This design was run with modified .lib files in place of the original ASAP7 PDK's. Gate delays, capacitances and power were changed (see the excerpt below), so these are not the results of the original ASAP7. The PDK's .lef, .gds and wire RC files are unchanged.

### src/rtl/mem_read_arbiter_if.sv
// AXI-style read address and read data channel bundles
// shared by the caches, the arbiter and the memory model.
interface axi_read_address #(
  parameter int AW = 32
);
  logic          arvalid;
  logic          arready;
  logic [AW-1:0] araddr;
  logic [7:0]    arlen;
  logic [3:0]    arid;

  modport master (
    output arvalid, araddr, arlen, arid,
    input  arready
  );
  modport slave (
    input  arvalid, araddr, arlen, arid,
    output arready
  );
endinterface

interface axi_read_data #(
  parameter int DW = 32
);
  logic          rvalid;
  logic          rready;
  logic [DW-1:0] rdata;

  modport master (
    input  rvalid, rdata,
    output rready
  );
  modport slave (
    output rvalid, rdata,
    input  rready
  );
endinterface

### src/rtl/mem_read_arbiter.sv
// Two-requester read arbiter: d-cache (0) and i-cache (1) share one read port.
// Define MEM_ARB_ROUND_ROBIN_EN for round-robin ties; default d-cache wins.
module mem_read_arbiter #(
  parameter int MAX_BEATS = 16
) (
  input logic             clk,
  input logic             rst_n,
  axi_read_address.slave  dc_read_address,
  axi_read_data.slave     dc_read_data,
  axi_read_address.slave  ic_read_address,
  axi_read_data.slave     ic_read_data,
  axi_read_address.master mem_read_address,
  axi_read_data.master    mem_read_data
);

  localparam int CW = $clog2(MAX_BEATS + 1);

  typedef enum logic [1:0] {
    IDLE,
    ADDR,
    DATA
  } state_t;

  state_t        state;
  logic          grant;
  logic [CW-1:0] beats_left;

  logic       dc_req;
  logic       ic_req;
  logic       winner;
  logic [7:0] win_len;
  logic       len_ok;
  logic       in_addr;
  logic       in_data;
  logic       g_arvalid;
  logic       g_rready;
  logic       r_hs;
  logic       unused_id;

  assign dc_req = dc_read_address.arvalid;
  assign ic_req = ic_read_address.arvalid;

`ifdef MEM_ARB_ROUND_ROBIN_EN
  logic last_grant;

  assign winner = (dc_req & ic_req) ? ~last_grant : ic_req;

  always_ff @(posedge clk) begin
    if (!rst_n) begin
      last_grant <= 1'b1;
    end else if (state == IDLE && (dc_req | ic_req)) begin
      last_grant <= winner;
    end
  end
`else
  assign winner = ic_req & ~dc_req;
`endif

  assign win_len = winner ? ic_read_address.arlen
                          : dc_read_address.arlen;
  // Out-of-range lengths still handshake but carry no beats.
  assign len_ok = (win_len != 8'd0) &&
                  (int'(win_len) <= MAX_BEATS);

  assign in_addr = (state == ADDR);
  assign in_data = (state == DATA);

  assign g_arvalid = grant ? ic_read_address.arvalid
                           : dc_read_address.arvalid;
  assign g_rready  = grant ? ic_read_data.rready
                           : dc_read_data.rready;
  assign r_hs      = mem_read_data.rvalid & g_rready;

  assign mem_read_address.arvalid = in_addr & g_arvalid;
  assign mem_read_address.araddr  = grant ? ic_read_address.araddr
                                          : dc_read_address.araddr;
  assign mem_read_address.arlen   = grant ? ic_read_address.arlen
                                          : dc_read_address.arlen;
  assign mem_read_address.arid    = {3'b000, grant};

  assign dc_read_address.arready =
    in_addr & ~grant & mem_read_address.arready;
  assign ic_read_address.arready =
    in_addr & grant & mem_read_address.arready;

  assign dc_read_data.rvalid = in_data & ~grant & mem_read_data.rvalid;
  assign ic_read_data.rvalid = in_data & grant & mem_read_data.rvalid;
  assign dc_read_data.rdata  = mem_read_data.rdata;
  assign ic_read_data.rdata  = mem_read_data.rdata;
  assign mem_read_data.rready = in_data & g_rready;

  assign unused_id = ^{dc_read_address.arid, ic_read_address.arid};

  always_ff @(posedge clk) begin
    if (!rst_n) begin
      state      <= IDLE;
      grant      <= 1'b0;
      beats_left <= '0;
    end else begin
      unique case (state)
        IDLE: begin
          if (dc_req | ic_req) begin
            state      <= ADDR;
            grant      <= winner;
            beats_left <= len_ok ? CW'(win_len) : '0;
          end
        end
        ADDR: begin
          if (!g_arvalid) begin
            state <= IDLE;
          end else if (mem_read_address.arready) begin
            state <= (beats_left == '0) ? IDLE : DATA;
          end
        end
        DATA: begin
          if (r_hs) begin
            beats_left <= beats_left - CW'(1);
            if (beats_left == CW'(1)) begin
              state <= IDLE;
            end
          end
        end
        default: state <= IDLE;
      endcase
    end
  end

endmodule

### src/flat_wrapper.sv
// flat-port wrapper written by rule: the top's interface ports become plain ports
module mem_read_arbiter_flat 
#(
  parameter int MAX_BEATS = 16
)
  (clk, rst_n, dc_read_address_arvalid, dc_read_address_araddr, dc_read_address_arlen, dc_read_address_arid, dc_read_address_arready, dc_read_data_rvalid, dc_read_data_rdata, dc_read_data_rready, ic_read_address_arvalid, ic_read_address_araddr, ic_read_address_arlen, ic_read_address_arid, ic_read_address_arready, ic_read_data_rvalid, ic_read_data_rdata, ic_read_data_rready, mem_read_address_arvalid, mem_read_address_araddr, mem_read_address_arlen, mem_read_address_arid, mem_read_address_arready, mem_read_data_rvalid, mem_read_data_rdata, mem_read_data_rready);
  axi_read_address dc_read_address_i ();
  axi_read_data dc_read_data_i ();
  axi_read_address ic_read_address_i ();
  axi_read_data ic_read_data_i ();
  axi_read_address mem_read_address_i ();
  axi_read_data mem_read_data_i ();
  input logic clk;
  input logic rst_n;
  input wire logic [$bits(dc_read_address_i.arvalid)-1:0] dc_read_address_arvalid;
  input wire logic [$bits(dc_read_address_i.araddr)-1:0] dc_read_address_araddr;
  input wire logic [$bits(dc_read_address_i.arlen)-1:0] dc_read_address_arlen;
  input wire logic [$bits(dc_read_address_i.arid)-1:0] dc_read_address_arid;
  output wire logic [$bits(dc_read_address_i.arready)-1:0] dc_read_address_arready;
  output wire logic [$bits(dc_read_data_i.rvalid)-1:0] dc_read_data_rvalid;
  output wire logic [$bits(dc_read_data_i.rdata)-1:0] dc_read_data_rdata;
  input wire logic [$bits(dc_read_data_i.rready)-1:0] dc_read_data_rready;
  input wire logic [$bits(ic_read_address_i.arvalid)-1:0] ic_read_address_arvalid;
  input wire logic [$bits(ic_read_address_i.araddr)-1:0] ic_read_address_araddr;
  input wire logic [$bits(ic_read_address_i.arlen)-1:0] ic_read_address_arlen;
  input wire logic [$bits(ic_read_address_i.arid)-1:0] ic_read_address_arid;
  output wire logic [$bits(ic_read_address_i.arready)-1:0] ic_read_address_arready;
  output wire logic [$bits(ic_read_data_i.rvalid)-1:0] ic_read_data_rvalid;
  output wire logic [$bits(ic_read_data_i.rdata)-1:0] ic_read_data_rdata;
  input wire logic [$bits(ic_read_data_i.rready)-1:0] ic_read_data_rready;
  output wire logic [$bits(mem_read_address_i.arvalid)-1:0] mem_read_address_arvalid;
  output wire logic [$bits(mem_read_address_i.araddr)-1:0] mem_read_address_araddr;
  output wire logic [$bits(mem_read_address_i.arlen)-1:0] mem_read_address_arlen;
  output wire logic [$bits(mem_read_address_i.arid)-1:0] mem_read_address_arid;
  input wire logic [$bits(mem_read_address_i.arready)-1:0] mem_read_address_arready;
  input wire logic [$bits(mem_read_data_i.rvalid)-1:0] mem_read_data_rvalid;
  input wire logic [$bits(mem_read_data_i.rdata)-1:0] mem_read_data_rdata;
  output wire logic [$bits(mem_read_data_i.rready)-1:0] mem_read_data_rready;
  assign dc_read_address_i.arvalid = dc_read_address_arvalid;
  assign dc_read_address_i.araddr = dc_read_address_araddr;
  assign dc_read_address_i.arlen = dc_read_address_arlen;
  assign dc_read_address_i.arid = dc_read_address_arid;
  assign dc_read_address_arready = dc_read_address_i.arready;
  assign dc_read_data_rvalid = dc_read_data_i.rvalid;
  assign dc_read_data_rdata = dc_read_data_i.rdata;
  assign dc_read_data_i.rready = dc_read_data_rready;
  assign ic_read_address_i.arvalid = ic_read_address_arvalid;
  assign ic_read_address_i.araddr = ic_read_address_araddr;
  assign ic_read_address_i.arlen = ic_read_address_arlen;
  assign ic_read_address_i.arid = ic_read_address_arid;
  assign ic_read_address_arready = ic_read_address_i.arready;
  assign ic_read_data_rvalid = ic_read_data_i.rvalid;
  assign ic_read_data_rdata = ic_read_data_i.rdata;
  assign ic_read_data_i.rready = ic_read_data_rready;
  assign mem_read_address_arvalid = mem_read_address_i.arvalid;
  assign mem_read_address_araddr = mem_read_address_i.araddr;
  assign mem_read_address_arlen = mem_read_address_i.arlen;
  assign mem_read_address_arid = mem_read_address_i.arid;
  assign mem_read_address_i.arready = mem_read_address_arready;
  assign mem_read_data_i.rvalid = mem_read_data_rvalid;
  assign mem_read_data_i.rdata = mem_read_data_rdata;
  assign mem_read_data_rready = mem_read_data_i.rready;
  mem_read_arbiter #(.MAX_BEATS(MAX_BEATS)) u_core (.clk(clk), .rst_n(rst_n), .dc_read_address(dc_read_address_i), .dc_read_data(dc_read_data_i), .ic_read_address(ic_read_address_i), .ic_read_data(ic_read_data_i), .mem_read_address(mem_read_address_i), .mem_read_data(mem_read_data_i));
endmodule
### config.mk
export PLATFORM = asap7
export DESIGN_NAME = mem_read_arbiter_flat
export DESIGN_NICKNAME = d
export VERILOG_FILES = /design/src/rtl/mem_read_arbiter_if.sv /design/src/rtl/mem_read_arbiter.sv /design/src/flat_wrapper.sv
export SDC_FILE = /design/constraint.sdc
export NUM_CORES = 1
export LEC_CHECK = 0
export ABC_AREA = 1
export BUFFER_PORTS_ARGS = -buffer_cell BUFx2_ASAP7_75t_R
export CAP_MARGIN = 20
export CORE_UTILIZATION = 37
export CORNER = WC
export DETAILED_ROUTE_END_ITERATION = 8
export PLACE_DENSITY = 0.89
export SLEW_MARGIN = 10
export SYNTH_ARGS = -nofsm -noshare
export SYNTH_HDL_FRONTEND = slang
export SYNTH_SLANG_ARGS = --single-unit
export WC_NLDM_LIB_FILES = /design/modified/asap7sc7p5t_AO_RVT_SS_nldm_211120.lib /design/modified/asap7sc7p5t_INVBUF_RVT_SS_nldm_220122.lib /design/modified/asap7sc7p5t_OA_RVT_SS_nldm_211120.lib /design/modified/asap7sc7p5t_SIMPLE_RVT_SS_nldm_211120.lib /design/modified/asap7sc7p5t_SEQ_RVT_SS_nldm_220123.lib
### constraint.sdc
# times in ps, capacitances in fF
create_clock -name clk -period 430 [get_ports clk]
set_clock_uncertainty 5 [all_clocks]
set_input_delay 43 -clock clk [delete_from_list [all_inputs] [get_ports clk]]
set_output_delay 43 -clock clk [all_outputs]
set_load 10 [all_outputs]
### asap7_excerpts/config.mk
# From asap7/config.mk (excerpt)
# A value set with ?= is a default, which the design's own settings replace.
export DONT_USE_CELLS          = *x1p*_ASAP7* *xp*_ASAP7*
export DONT_USE_CELLS          += SDF* ICG*
export IO_PLACER_H             ?= M4
export IO_PLACER_V             ?= M5
export PLACE_DENSITY ?= 0.60
export MIN_ROUTING_LAYER       ?= M2
export MIN_CLK_ROUTING_LAYER   ?= M4
export MAX_ROUTING_LAYER       ?= M7
### asap7_excerpts/tech.lef
# From asap7/lef/asap7_tech_1x_201209.lef (excerpt)
LAYER M1
  TYPE ROUTING ;
  DIRECTION VERTICAL ;
  PITCH 0.036 ;
  WIDTH 0.018 ;
END M1
LAYER M2
  TYPE ROUTING ;
  DIRECTION HORIZONTAL ;
  WIDTH 0.018 ;
  PITCH 0.045 0.036 ;
END M2
LAYER M3
  TYPE ROUTING ;
  DIRECTION VERTICAL ;
  PITCH 0.036 ;
  WIDTH 0.018 ;
END M3
LAYER M4
  TYPE ROUTING ;
  DIRECTION HORIZONTAL ;
  PITCH 0.048 ;
  WIDTH 0.024 ;
END M4
LAYER M5
  TYPE ROUTING ;
  DIRECTION VERTICAL ;
  PITCH 0.048 ;
  WIDTH 0.024 ;
END M5
LAYER M6
  TYPE ROUTING ;
  DIRECTION HORIZONTAL ;
  PITCH 0.064 ;
  WIDTH 0.032 ;
END M6
LAYER M7
  TYPE ROUTING ;
  DIRECTION VERTICAL ;
  PITCH 0.064 ;
  WIDTH 0.032 ;
  TYPE ROUTING ;
  DIRECTION VERTICAL ;
END M7
# From asap7/lef/asap7sc7p5t_28_R_1x_220121a.lef (excerpt)
SITE asap7sc7p5t
  CLASS CORE ;
  SIZE 0.054 BY 0.270 ;
END asap7sc7p5t
### asap7_excerpts/setRC.tcl
# From asap7/setRC.tcl (excerpt)
# Resistance in kohm and capacitance in fF, per um of wire. Final timing uses extracted values instead.
set_layer_rc -layer M2 -resistance 4.62311E-02 -capacitance 1.84542E-01
set_layer_rc -layer M3 -resistance 3.63251E-02 -capacitance 1.53955E-01
set_layer_rc -layer M4 -resistance 2.03083E-02 -capacitance 1.89434E-01
set_layer_rc -layer M5 -resistance 1.93005E-02 -capacitance 1.71593E-01
set_layer_rc -layer M6 -resistance 1.18619E-02 -capacitance 1.76146E-01
set_layer_rc -layer M7 -resistance 1.25311E-02 -capacitance 1.47030E-01
set_wire_rc -signal -resistance 3.23151E-02 -capacitance 1.73323E-01
set_wire_rc -clock -resistance 5.13971E-02 -capacitance 1.44549E-01
### asap7_excerpts/modified/cells.lib
/* modified .lib: these are not the original PDK's values */
/* Excerpt of the modified library that the flow read. Cells: for some kinds of gate, the type with
   the most total area after synthesis. Some cells of the worst setup path after layout are
   included. Some of that path's arcs have their delay table, with only the index points near the
   path's slews and loads. Of an arc's conditions, only those that set its delay on the path are
   kept. Further tables are examples, with their first few index points only. All files have the
   units and conditions of the first. Everything else is left out. */
/* /design/modified/asap7sc7p5t_AO_RVT_SS_nldm_211120.lib (modified) */
library (asap7sc7p5t_AO_RVT_SS_nldm_211120) {
  delay_model : table_lookup;
  capacitive_load_unit (1,ff);
  leakage_power_unit : "1pW";
  time_unit : "1ps";
  voltage_unit : "1V";
  nom_voltage : 0.63;
  lu_table_template (delay_template_7x7_x1) {
    variable_1 : input_net_transition;
    variable_2 : total_output_net_capacitance;
  }
  power_lut_template (power_template_7x7_x1) {
    variable_1 : input_transition_time;
    variable_2 : total_output_net_capacitance;
  }
  cell (AO21x1_ASAP7_75t_R) {
    area : 0.08748;
    leakage_power () {
      value : 1084.99;
    }
    pin (Y) {
      direction : output;
      function : "(A1 * A2) + (B)";
      max_capacitance : 46.08;
      timing () {
        related_pin : "B";
        timing_sense : positive_unate;
        timing_type : combinational;
        when : "(!A1 * A2)";
        cell_fall (delay_template_7x7_x1) {
          index_1 ("5, 10, 20");
          index_2 ("0.72, 1.44, 2.88, 5.76");
          values ( \
            "39.4303, 45.2698, 55.2665, 73.5205", \
            "41.0212, 46.8444, 56.8409, 75.1012", \
            "43.9749, 49.8126, 59.8092, 78.0715" \
          );
        }
      }
      internal_power () {
        related_pin : "B";
        when : "(!A1 * !A2)";
        rise_power (power_template_7x7_x1) {
          index_1 ("5, 10, 20");
          index_2 ("0.72, 1.44, 2.88");
          values ( \
            "0.0544945, 0.0562822, 0.0576484", \
            "0.052916, 0.0547728, 0.0562681", \
            "0.0500137, 0.0516566, 0.053517" \
          );
        }
      }
    }
    pin (A1) {
      direction : input;
      capacitance : 0.44762;
    }
    pin (A2) {
      direction : input;
      capacitance : 0.459579;
    }
    pin (B) {
      direction : input;
      capacitance : 0.460353;
    }
  }
}
/* /design/modified/asap7sc7p5t_INVBUF_RVT_SS_nldm_220122.lib (modified) */
library (asap7sc7p5t_INVBUF_RVT_SS_nldm_211120) {
  lu_table_template (delay_template_7x7_x1) {
    variable_1 : input_net_transition;
    variable_2 : total_output_net_capacitance;
  }
  power_lut_template (power_template_7x7_x1) {
    variable_1 : input_transition_time;
    variable_2 : total_output_net_capacitance;
  }
  cell (BUFx12f_ASAP7_75t_R) {
    area : 0.26244;
    pin (Y) {
      direction : output;
      function : "A";
      max_capacitance : 368.64;
      timing () {
        related_pin : "A";
        timing_sense : positive_unate;
        timing_type : combinational;
        cell_fall (delay_template_7x7_x1) {
          index_1 ("20, 40, 80");
          index_2 ("5.76, 11.52, 23.04");
          values ( \
            "36.3241, 40.6751, 47.9296", \
            "44.8815, 49.3324, 56.633", \
            "57.3343, 62.024, 69.679" \
          );
        }
      }
    }
    pin (A) {
      direction : input;
      capacitance : 2.13227;
    }
  }
  cell (BUFx2_ASAP7_75t_R) {
    area : 0.0729;
    leakage_power () {
      value : 773.219;
    }
    pin (Y) {
      direction : output;
      function : "A";
      max_capacitance : 92.16;
      internal_power () {
        related_pin : "A";
        rise_power (power_template_7x7_x1) {
          index_1 ("5, 10");
          index_2 ("1.44, 2.88");
          values ( \
            "0.0807911, 0.0844709", \
            "0.0796742, 0.0832307" \
          );
        }
      }
    }
    pin (A) {
      direction : input;
      capacitance : 0.49637;
    }
  }
  cell (BUFx6f_ASAP7_75t_R) {
    area : 0.1458;
    pin (Y) {
      direction : output;
      function : "A";
      max_capacitance : 184.32;
      timing () {
        related_pin : "A";
        timing_sense : positive_unate;
        timing_type : combinational;
        cell_fall (delay_template_7x7_x1) {
          index_1 ("20, 40, 80");
          index_2 ("5.76, 11.52, 23.04");
          values ( \
            "40.2406, 47.2976, 59.7916", \
            "48.8703, 55.8903, 68.3396", \
            "61.8554, 69.2943, 82.0307" \
          );
        }
      }
    }
    pin (A) {
      direction : input;
      capacitance : 1.09686;
    }
  }
  cell (INVx1_ASAP7_75t_R) {
    area : 0.04374;
    leakage_power () {
      value : 424.295;
    }
    pin (Y) {
      direction : output;
      function : "!A";
      max_capacitance : 46.08;
      timing () {
        related_pin : "A";
        timing_sense : negative_unate;
        timing_type : combinational;
        cell_rise (delay_template_7x7_x1) {
          index_1 ("5, 10, 20");
          index_2 ("0.72, 1.44");
          values ( \
            "12.6188, 18.5716", \
            "14.866, 20.8599", \
            "19.3167, 25.4366" \
          );
        }
      }
    }
    pin (A) {
      direction : input;
      capacitance : 0.584554;
    }
  }
}
/* /design/modified/asap7sc7p5t_OA_RVT_SS_nldm_211120.lib (modified) */
library (asap7sc7p5t_OA_RVT_SS_nldm_211120) {
  lu_table_template (delay_template_7x7_x1) {
    variable_1 : input_net_transition;
    variable_2 : total_output_net_capacitance;
  }
  cell (OAI21x1_ASAP7_75t_R) {
    area : 0.11664;
    leakage_power () {
      value : 1641.92;
    }
    pin (Y) {
      direction : output;
      function : "(!A1 * !A2) + (!B)";
      max_capacitance : 46.08;
      timing () {
        related_pin : "A1";
        timing_sense : negative_unate;
        timing_type : combinational;
        cell_rise (delay_template_7x7_x1) {
          index_1 ("5, 10, 20");
          index_2 ("0.72, 1.44");
          values ( \
            "13.4498, 17.6116", \
            "14.7054, 18.8474", \
            "17.3981, 21.5505" \
          );
        }
      }
    }
    pin (A1) {
      direction : input;
      capacitance : 1.00768;
    }
    pin (A2) {
      direction : input;
      capacitance : 0.85688;
    }
    pin (B) {
      direction : input;
      capacitance : 1.14421;
    }
  }
}
/* /design/modified/asap7sc7p5t_SIMPLE_RVT_SS_nldm_211120.lib (modified) */
library (asap7sc7p5t_SIMPLE_RVT_SS_nldm_211120) {
  lu_table_template (delay_template_7x7_x1) {
    variable_1 : input_net_transition;
    variable_2 : total_output_net_capacitance;
  }
  power_lut_template (power_template_7x7_x1) {
    variable_1 : input_transition_time;
    variable_2 : total_output_net_capacitance;
  }
  cell (AND2x2_ASAP7_75t_R) {
    area : 0.08748;
    leakage_power () {
      value : 1151.81;
    }
    pin (Y) {
      direction : output;
      function : "(A * B)";
      max_capacitance : 92.16;
      timing () {
        related_pin : "A";
        timing_sense : positive_unate;
        timing_type : combinational;
        cell_fall (delay_template_7x7_x1) {
          index_1 ("5, 10, 20");
          index_2 ("1.44, 2.88, 5.76");
          values ( \
            "27.67, 32.0727, 39.5321", \
            "29.1655, 33.574, 41.0306", \
            "32.4603, 36.8792, 44.3369" \
          );
        }
      }
      internal_power () {
        related_pin : "B";
        rise_power (power_template_7x7_x1) {
          index_1 ("5, 10, 20");
          index_2 ("1.44, 2.88, 5.76");
          values ( \
            "0.113855, 0.118816, 0.123222", \
            "0.112463, 0.117095, 0.121622", \
            "0.109551, 0.113841, 0.118115" \
          );
        }
      }
    }
    pin (A) {
      direction : input;
      capacitance : 0.416171;
    }
    pin (B) {
      direction : input;
      capacitance : 0.456061;
    }
  }
  cell (NAND2x1_ASAP7_75t_R) {
    area : 0.08748;
    leakage_power () {
      value : 642.537;
    }
    pin (Y) {
      direction : output;
      function : "(!A) + (!B)";
      max_capacitance : 46.08;
      timing () {
        related_pin : "A";
        timing_sense : negative_unate;
        timing_type : combinational;
        cell_rise (delay_template_7x7_x1) {
          index_1 ("5, 10");
          index_2 ("0.72, 1.44");
          values ( \
            "13.4356, 17.6959", \
            "14.9114, 19.2082" \
          );
        }
      }
    }
    pin (A) {
      direction : input;
      capacitance : 1.05438;
    }
    pin (B) {
      direction : input;
      capacitance : 1.05387;
    }
  }
  cell (NOR2x1_ASAP7_75t_R) {
    area : 0.08748;
    leakage_power () {
      value : 743.892;
    }
    pin (Y) {
      direction : output;
      function : "(!A * !B)";
      max_capacitance : 46.08;
      timing () {
        related_pin : "A";
        timing_sense : negative_unate;
        timing_type : combinational;
        cell_rise (delay_template_7x7_x1) {
          index_1 ("5, 10");
          index_2 ("0.72, 1.44, 2.88");
          values ( \
            "14.6419, 19.5245, 29.1832", \
            "16.3556, 21.2745, 30.9728" \
          );
        }
      }
    }
    pin (A) {
      direction : input;
      capacitance : 1.07183;
    }
    pin (B) {
      direction : input;
      capacitance : 1.08945;
    }
  }
  cell (TIELOx1_ASAP7_75t_R) {
    area : 0.04374;
    leakage_power () {
      value : 0.947412;
    }
    pin (L) {
      direction : output;
      function : "0";
    }
  }
}
/* /design/modified/asap7sc7p5t_SEQ_RVT_SS_nldm_220123.lib (modified) */
library (asap7sc7p5t_SEQ_RVT_SS_nldm_220123) {
  lu_table_template (delay_template_7x7) {
    variable_1 : input_net_transition;
    variable_2 : total_output_net_capacitance;
  }
  cell (DFFHQNx1_ASAP7_75t_R) {
    area : 0.2916;
    leakage_power () {
      value : 2801.93;
    }
    pin (QN) {
      direction : output;
      function : "IQN";
      max_capacitance : 46.08;
    }
    pin (CLK) {
      direction : input;
      capacitance : 0.37071;
    }
    pin (D) {
      direction : input;
      capacitance : 0.435523;
    }
    ff (IQN,IQNN) {
      clocked_on : "CLK";
      next_state : "!D";
    }
  }
  cell (DFFHQNx2_ASAP7_75t_R) {
    area : 0.30618;
    pin (QN) {
      direction : output;
      function : "IQN";
      max_capacitance : 92.16;
      timing () {
        related_pin : "CLK";
        timing_sense : non_unate;
        timing_type : rising_edge;
        cell_fall (delay_template_7x7) {
          index_1 ("20, 40, 80");
          index_2 ("1.44, 2.88");
          values ( \
            "124.617, 137.378", \
            "133.876, 146.623", \
            "148.189, 160.926" \
          );
        }
      }
    }
    pin (CLK) {
      direction : input;
      capacitance : 0.371981;
    }
    pin (D) {
      direction : input;
      capacitance : 0.435816;
    }
    ff (IQN,IQNN) {
      clocked_on : "CLK";
      next_state : "!D";
    }
  }
}
# results with the modified .lib
The excerpt's cells in the synthesized netlist
{"cell": "BUFx2", "count": 78, "area_um2": 5.686}
{"cell": "AND2x2", "count": 46, "area_um2": 4.024}
{"cell": "AO21x1", "count": 44, "area_um2": 3.849}
{"cell": "OAI21x1", "count": 23, "area_um2": 2.683}
{"cell": "DFFHQNx1", "count": 8, "area_um2": 2.333}
{"cell": "NOR2x1", "count": 13, "area_um2": 1.137}
{"cell": "NAND2x1", "count": 12, "area_um2": 1.050}
{"cell": "INVx1", "count": 18, "area_um2": 0.787}
{"cell": "BUFx6f", "count": 2, "area_um2": 0.292}
{"cell": "BUFx12f", "count": 1, "area_um2": 0.262}
{"cell": "TIELOx1", "count": 1, "area_um2": 0.044}
{"cell": "types not in the excerpt (14)", "count": 40, "area_um2": 4.505}
{"cell": "all cells", "count": 286, "area_um2": 26.652}

Cell delays on the worst setup path of the routed design
Loads are pin plus wire capacitance. Wire resistance can move a delay away from a plain table lookup.
{"block": "layout_launch", "path_kind": "register to output", "launch_clock_arrival_ps": 69.5}
{"cell": "DFFHQNx2", "pins": "CLK to QN", "edge_in_out": "rise to fall", "input_wire_delay_ps": 0.0, "in_slew_ps": 29.0, "load_cap_fF": 2.40, "arc_delay_ps": 137.2}
{"cell": "BUFx6f", "pins": "A to Y", "edge_in_out": "fall to fall", "input_wire_delay_ps": 0.1, "in_slew_ps": 60.8, "load_cap_fF": 8.92, "arc_delay_ps": 59.3}
{"cell": "BUFx12f", "pins": "A to Y", "edge_in_out": "fall to fall", "input_wire_delay_ps": 0.4, "in_slew_ps": 30.5, "load_cap_fF": 5.01, "arc_delay_ps": 40.0}
{"cell": "AND2x2", "pins": "A to Y", "edge_in_out": "fall to fall", "input_wire_delay_ps": 0.6, "in_slew_ps": 15.9, "load_cap_fF": 0.96, "arc_delay_ps": 29.6}
{"cell": "AO21x1", "pins": "B to Y", "edge_in_out": "fall to fall", "input_wire_delay_ps": 0.1, "in_slew_ps": 12.0, "load_cap_fF": 1.56, "arc_delay_ps": 48.2}
{"cell": "BUFx6f", "pins": "A to Y", "edge_in_out": "fall to fall", "input_wire_delay_ps": 0.2, "in_slew_ps": 29.8, "load_cap_fF": 10.18, "arc_delay_ps": 49.4}
{"block": "layout_capture", "arrival_time_ps": 435.5, "t_required_ps": 382.0, "slack_ps": -53.5}

# results with the modified .lib
==> flow_summary.json <==
{
  "ctsHoldBuffers": 0,
  "drive_gt1_share_pct": 65.27,
  "ys_ff_latch": 8,
  "layout_commonest_cell": "BUFx2",
  "power_mw": 0.3556,
  "grt_max_degree": 21,
  "syn2layout_area_growth_pct": 44.69,
  "p_sw_mw": 0.2142,
  "crit_path_end": "mem_read_address_araddr[16]",
  "postPlaceCellArea_um2": 32.97,
  "combPwrFrac_pct": 86.1,
  "relSlewSlack_pct": 61.27,
  "worst_pin_slew_ps": 123.9,
  "core_um2": 70.51,
  "dr.pass1.iters": 2,
  "cts_root_buffer": "BUFx2",
  "crit_type": "reg2out",
  "cp-startpoint": "u_core.grant$_SDFFE_PN0P_",
  "endpoint_kind": "output port",
  "syn_area_per_cell_um2": 0.09319,
  "netSwitchingFraction_pct": 60.23,
  "setup_viol": 46,
  "worstPathRequired_ps": 382,
  "wl_um": 764,
  "rows": 31,
  "slew_violations": 0,
  "cellPowerDensity_nw_per_um2": 9220,
  "status": "complete, but fails checks",
  "postLayoutCellArea_um2": 38.56,
  "start_util_pct": 37.80,
  "cts_buffer_depth": 2,
  "rsz0062_at_grt": "true",
  "vias": 2489,
  "pre_cts_ws_ps": 5.252,
  "ys_types": 25,
  "final_cells": 419,
  "gp_congestion": 0.5689,
  "port-buffer-count": 134,
  "cts_sinks": 8,
  "reg2reg_depth": 6,
  "cts_tree": "built",
  "netlist_area_um2": 26.65,
  "r2r_end": "u_core.beats_left[4]$_SDFFE_PN0P_",
  "clkPwrFrac_pct": 2.9,
  "io_pins": 242,
  "hold_ws_ps": 17.36,
  "ant_nets": 0,
  "internal-power_mw": 0.1411,
  "regToRegSetupSlack_ps": 16,
  "grt_pass1_wl_mm": 1.188,
  "worstSetupStartpointType": "flop",
  "critPathMaxFanout": 7,
  "drcViolationCount": 0,
  "die_h_um": 10.49,
  "hold_violations": 0,
  "yosysSeqAreaShare_pct": 8.753,
  "r2r-start": "u_core.state[1]$_SDFFE_PN0P_",
  "die_w_um": 10.49,
  "yosys_warnings": 1,
  "grt_pass1_vias": 2530,
  "postSynthCellCount": 286,
  "power_frac_seq_pct": 11.0,
  "track_usage_pct": 8.334,
  "crit_arrival_ps": 436,
  "min_path_type": "in2reg",
  "drt-initial-drc-count": 23,
  "gr-total-overflow": 0,
  "htree_num_levels": 1,
  "via_per_inst": 5.940,
  "avgRoutedWirePerCell_um": 1.823,
  "max_freq_ghz": 2.068,
  "antenna_cells": 0,
  "clk_pin_slew_ps": 33,
  "setup_ws_ps": -53.51,
  "dieArea_um2": 110.0,
  "post-route-util_pct": 54.69,
  "place_hpwl_um": 604.4,
  "violations": "setup timing",
  "vdd_drop_max_uv": 2284,
  "final_cell_mix": "91 x BUFx2, 52 x BUFx6f, 41 x AND2x2",
  "fin_setup_tns_ps": -2115,
  "cap_viol_max_count": 0,
  "fin_crit_ps": 483.5,
  "power_leakage_nw": 285.5,
  "dp_cells": 409,
  "finalCritPeriodShare_pct": 112.4,
  "clkLatencyLatePin_ps": 71,
  "cts_made_buffers": 3,
  "nNetsFinal": 486
}
power by group through the flow:
stage | clock network (mW) | registers [mW] | logic, mW
CTS | 0.0103 | 0.0389 | 0.304
global placement | 0 | 0.0399 | 0.261
floorplan | 0 | 0.0379 | 0.261
global route | 0.0111 | 0.0396 | 0.318
detailed placement | 0 | 0.0400 | 0.264
finish | 0.0102 | 0.0391 | 0.306
Yosys cell counts, drive strengths merged:
| library cell | count | area, µm² |
|---|---|---|
| BUF | 83 | 6.415 |
| AND3 | 9 | 0.9040 |
| NOR2 | 15 | 1.429 |
| INV | 26 | 1.414 |
| AOI21 | 5 | 0.5832 |
| DFFHQN | 8 | 2.333 |
| NOR3 | 1 | 0.2916 |
| OA21 | 5 | 0.5103 |
| OA211 | 2 | 0.2333 |
| NAND2 | 17 | 1.779 |
| OAI21 | 23 | 2.683 |
| NAND3 | 1 | 0.1604 |
| AO21 | 44 | 3.849 |
| TIELO | 1 | 0.04374 |
| AND2 | 46 | 4.024 |
what timing repair did:
action | CTS | global route
setup buffers | 1 | 1
gates cloned | 4 | 0
setup endpoints to repair | 47 | 52
resized for setup | 164 | 6
pin swaps | 1 | 1
logic make-up after synthesis:
| group | after synthesis | share of synthesized area, % |
|---|---|---|
| flip-flops | 8 | 8.753 |
| AO/OA/AOI/OAI | 79 | 29.49 |
| buffers and inverters | 109 | 29.38 |
| other | 1 | 0.1641 |
| AND/OR/NAND/NOR | 89 | 32.22 |
flip-flops by register name (all words and copies together) (netlist names):
signal and flops:
u_core.beats_left 5, u_core.state 2, u_core.grant 1
worst min path at each step:
| stage | startpoint | endpoint | slack, ps | cells past startpoint |
|---|---|---|---|---|
| 6_report | rst_n | u_core.beats_left[0]$_SDFFE_PN0P_ | 17 | 3 |
| 3_3_place_gp | mem_read_data_rdata[25] | dc_read_data_rdata[25] | 81 | 0 |
| 4_1_cts | rst_n | u_core.beats_left[0]$_SDFFE_PN0P_ | 16 | 3 |
| 2_1_floorplan | ic_read_address_arlen[1] | u_core.beats_left[1]$_SDFFE_PN0P_ | 79 | 4 |
| 3_5_place_dp | mem_read_data_rdata[25] | dc_read_data_rdata[25] | 81 | 0 |
| 5_1_grt | rst_n | u_core.beats_left[1]$_SDFFE_PN0P_ | 15 | 3 |
worst max-delay path, stage by stage, from the launching register on:
cell and delay [ps]:
DFFHQNx2 137, BUFx6f 59, BUFx12f 40, AND2x2 30, AO21x1 48, BUFx6f 49
cell type report:
type / instances / area [µm²]
multi-input cells: 168 / 16.91
clock buffers: 4 / 0.2916
inverters: 26 / 1.487
flip-flops and latches: 8 / 2.347
repair buffers: 148 / 15.59
well taps: 62 / 1.808
fillers: 345 / 31.94
tie cells: 3 / 0.1312
per-layer routing:
metal / up-vias / wire [µm] / GRT usage [%] / share of wire [%]
M1: 977 / - / - / -
M2: 1159 / 252 / 15.54 / 33
M3: 184 / 337 / 16.84 / 44
M4: 139 / 96 / 3.674 / 13
M5: 30 / 73 / 4.321 / 9.6
M6: 0 / 4 / 0.6444 / 0.52
M7: - / 0 / 0 / 0
Power figures use the tool's default switching activity.
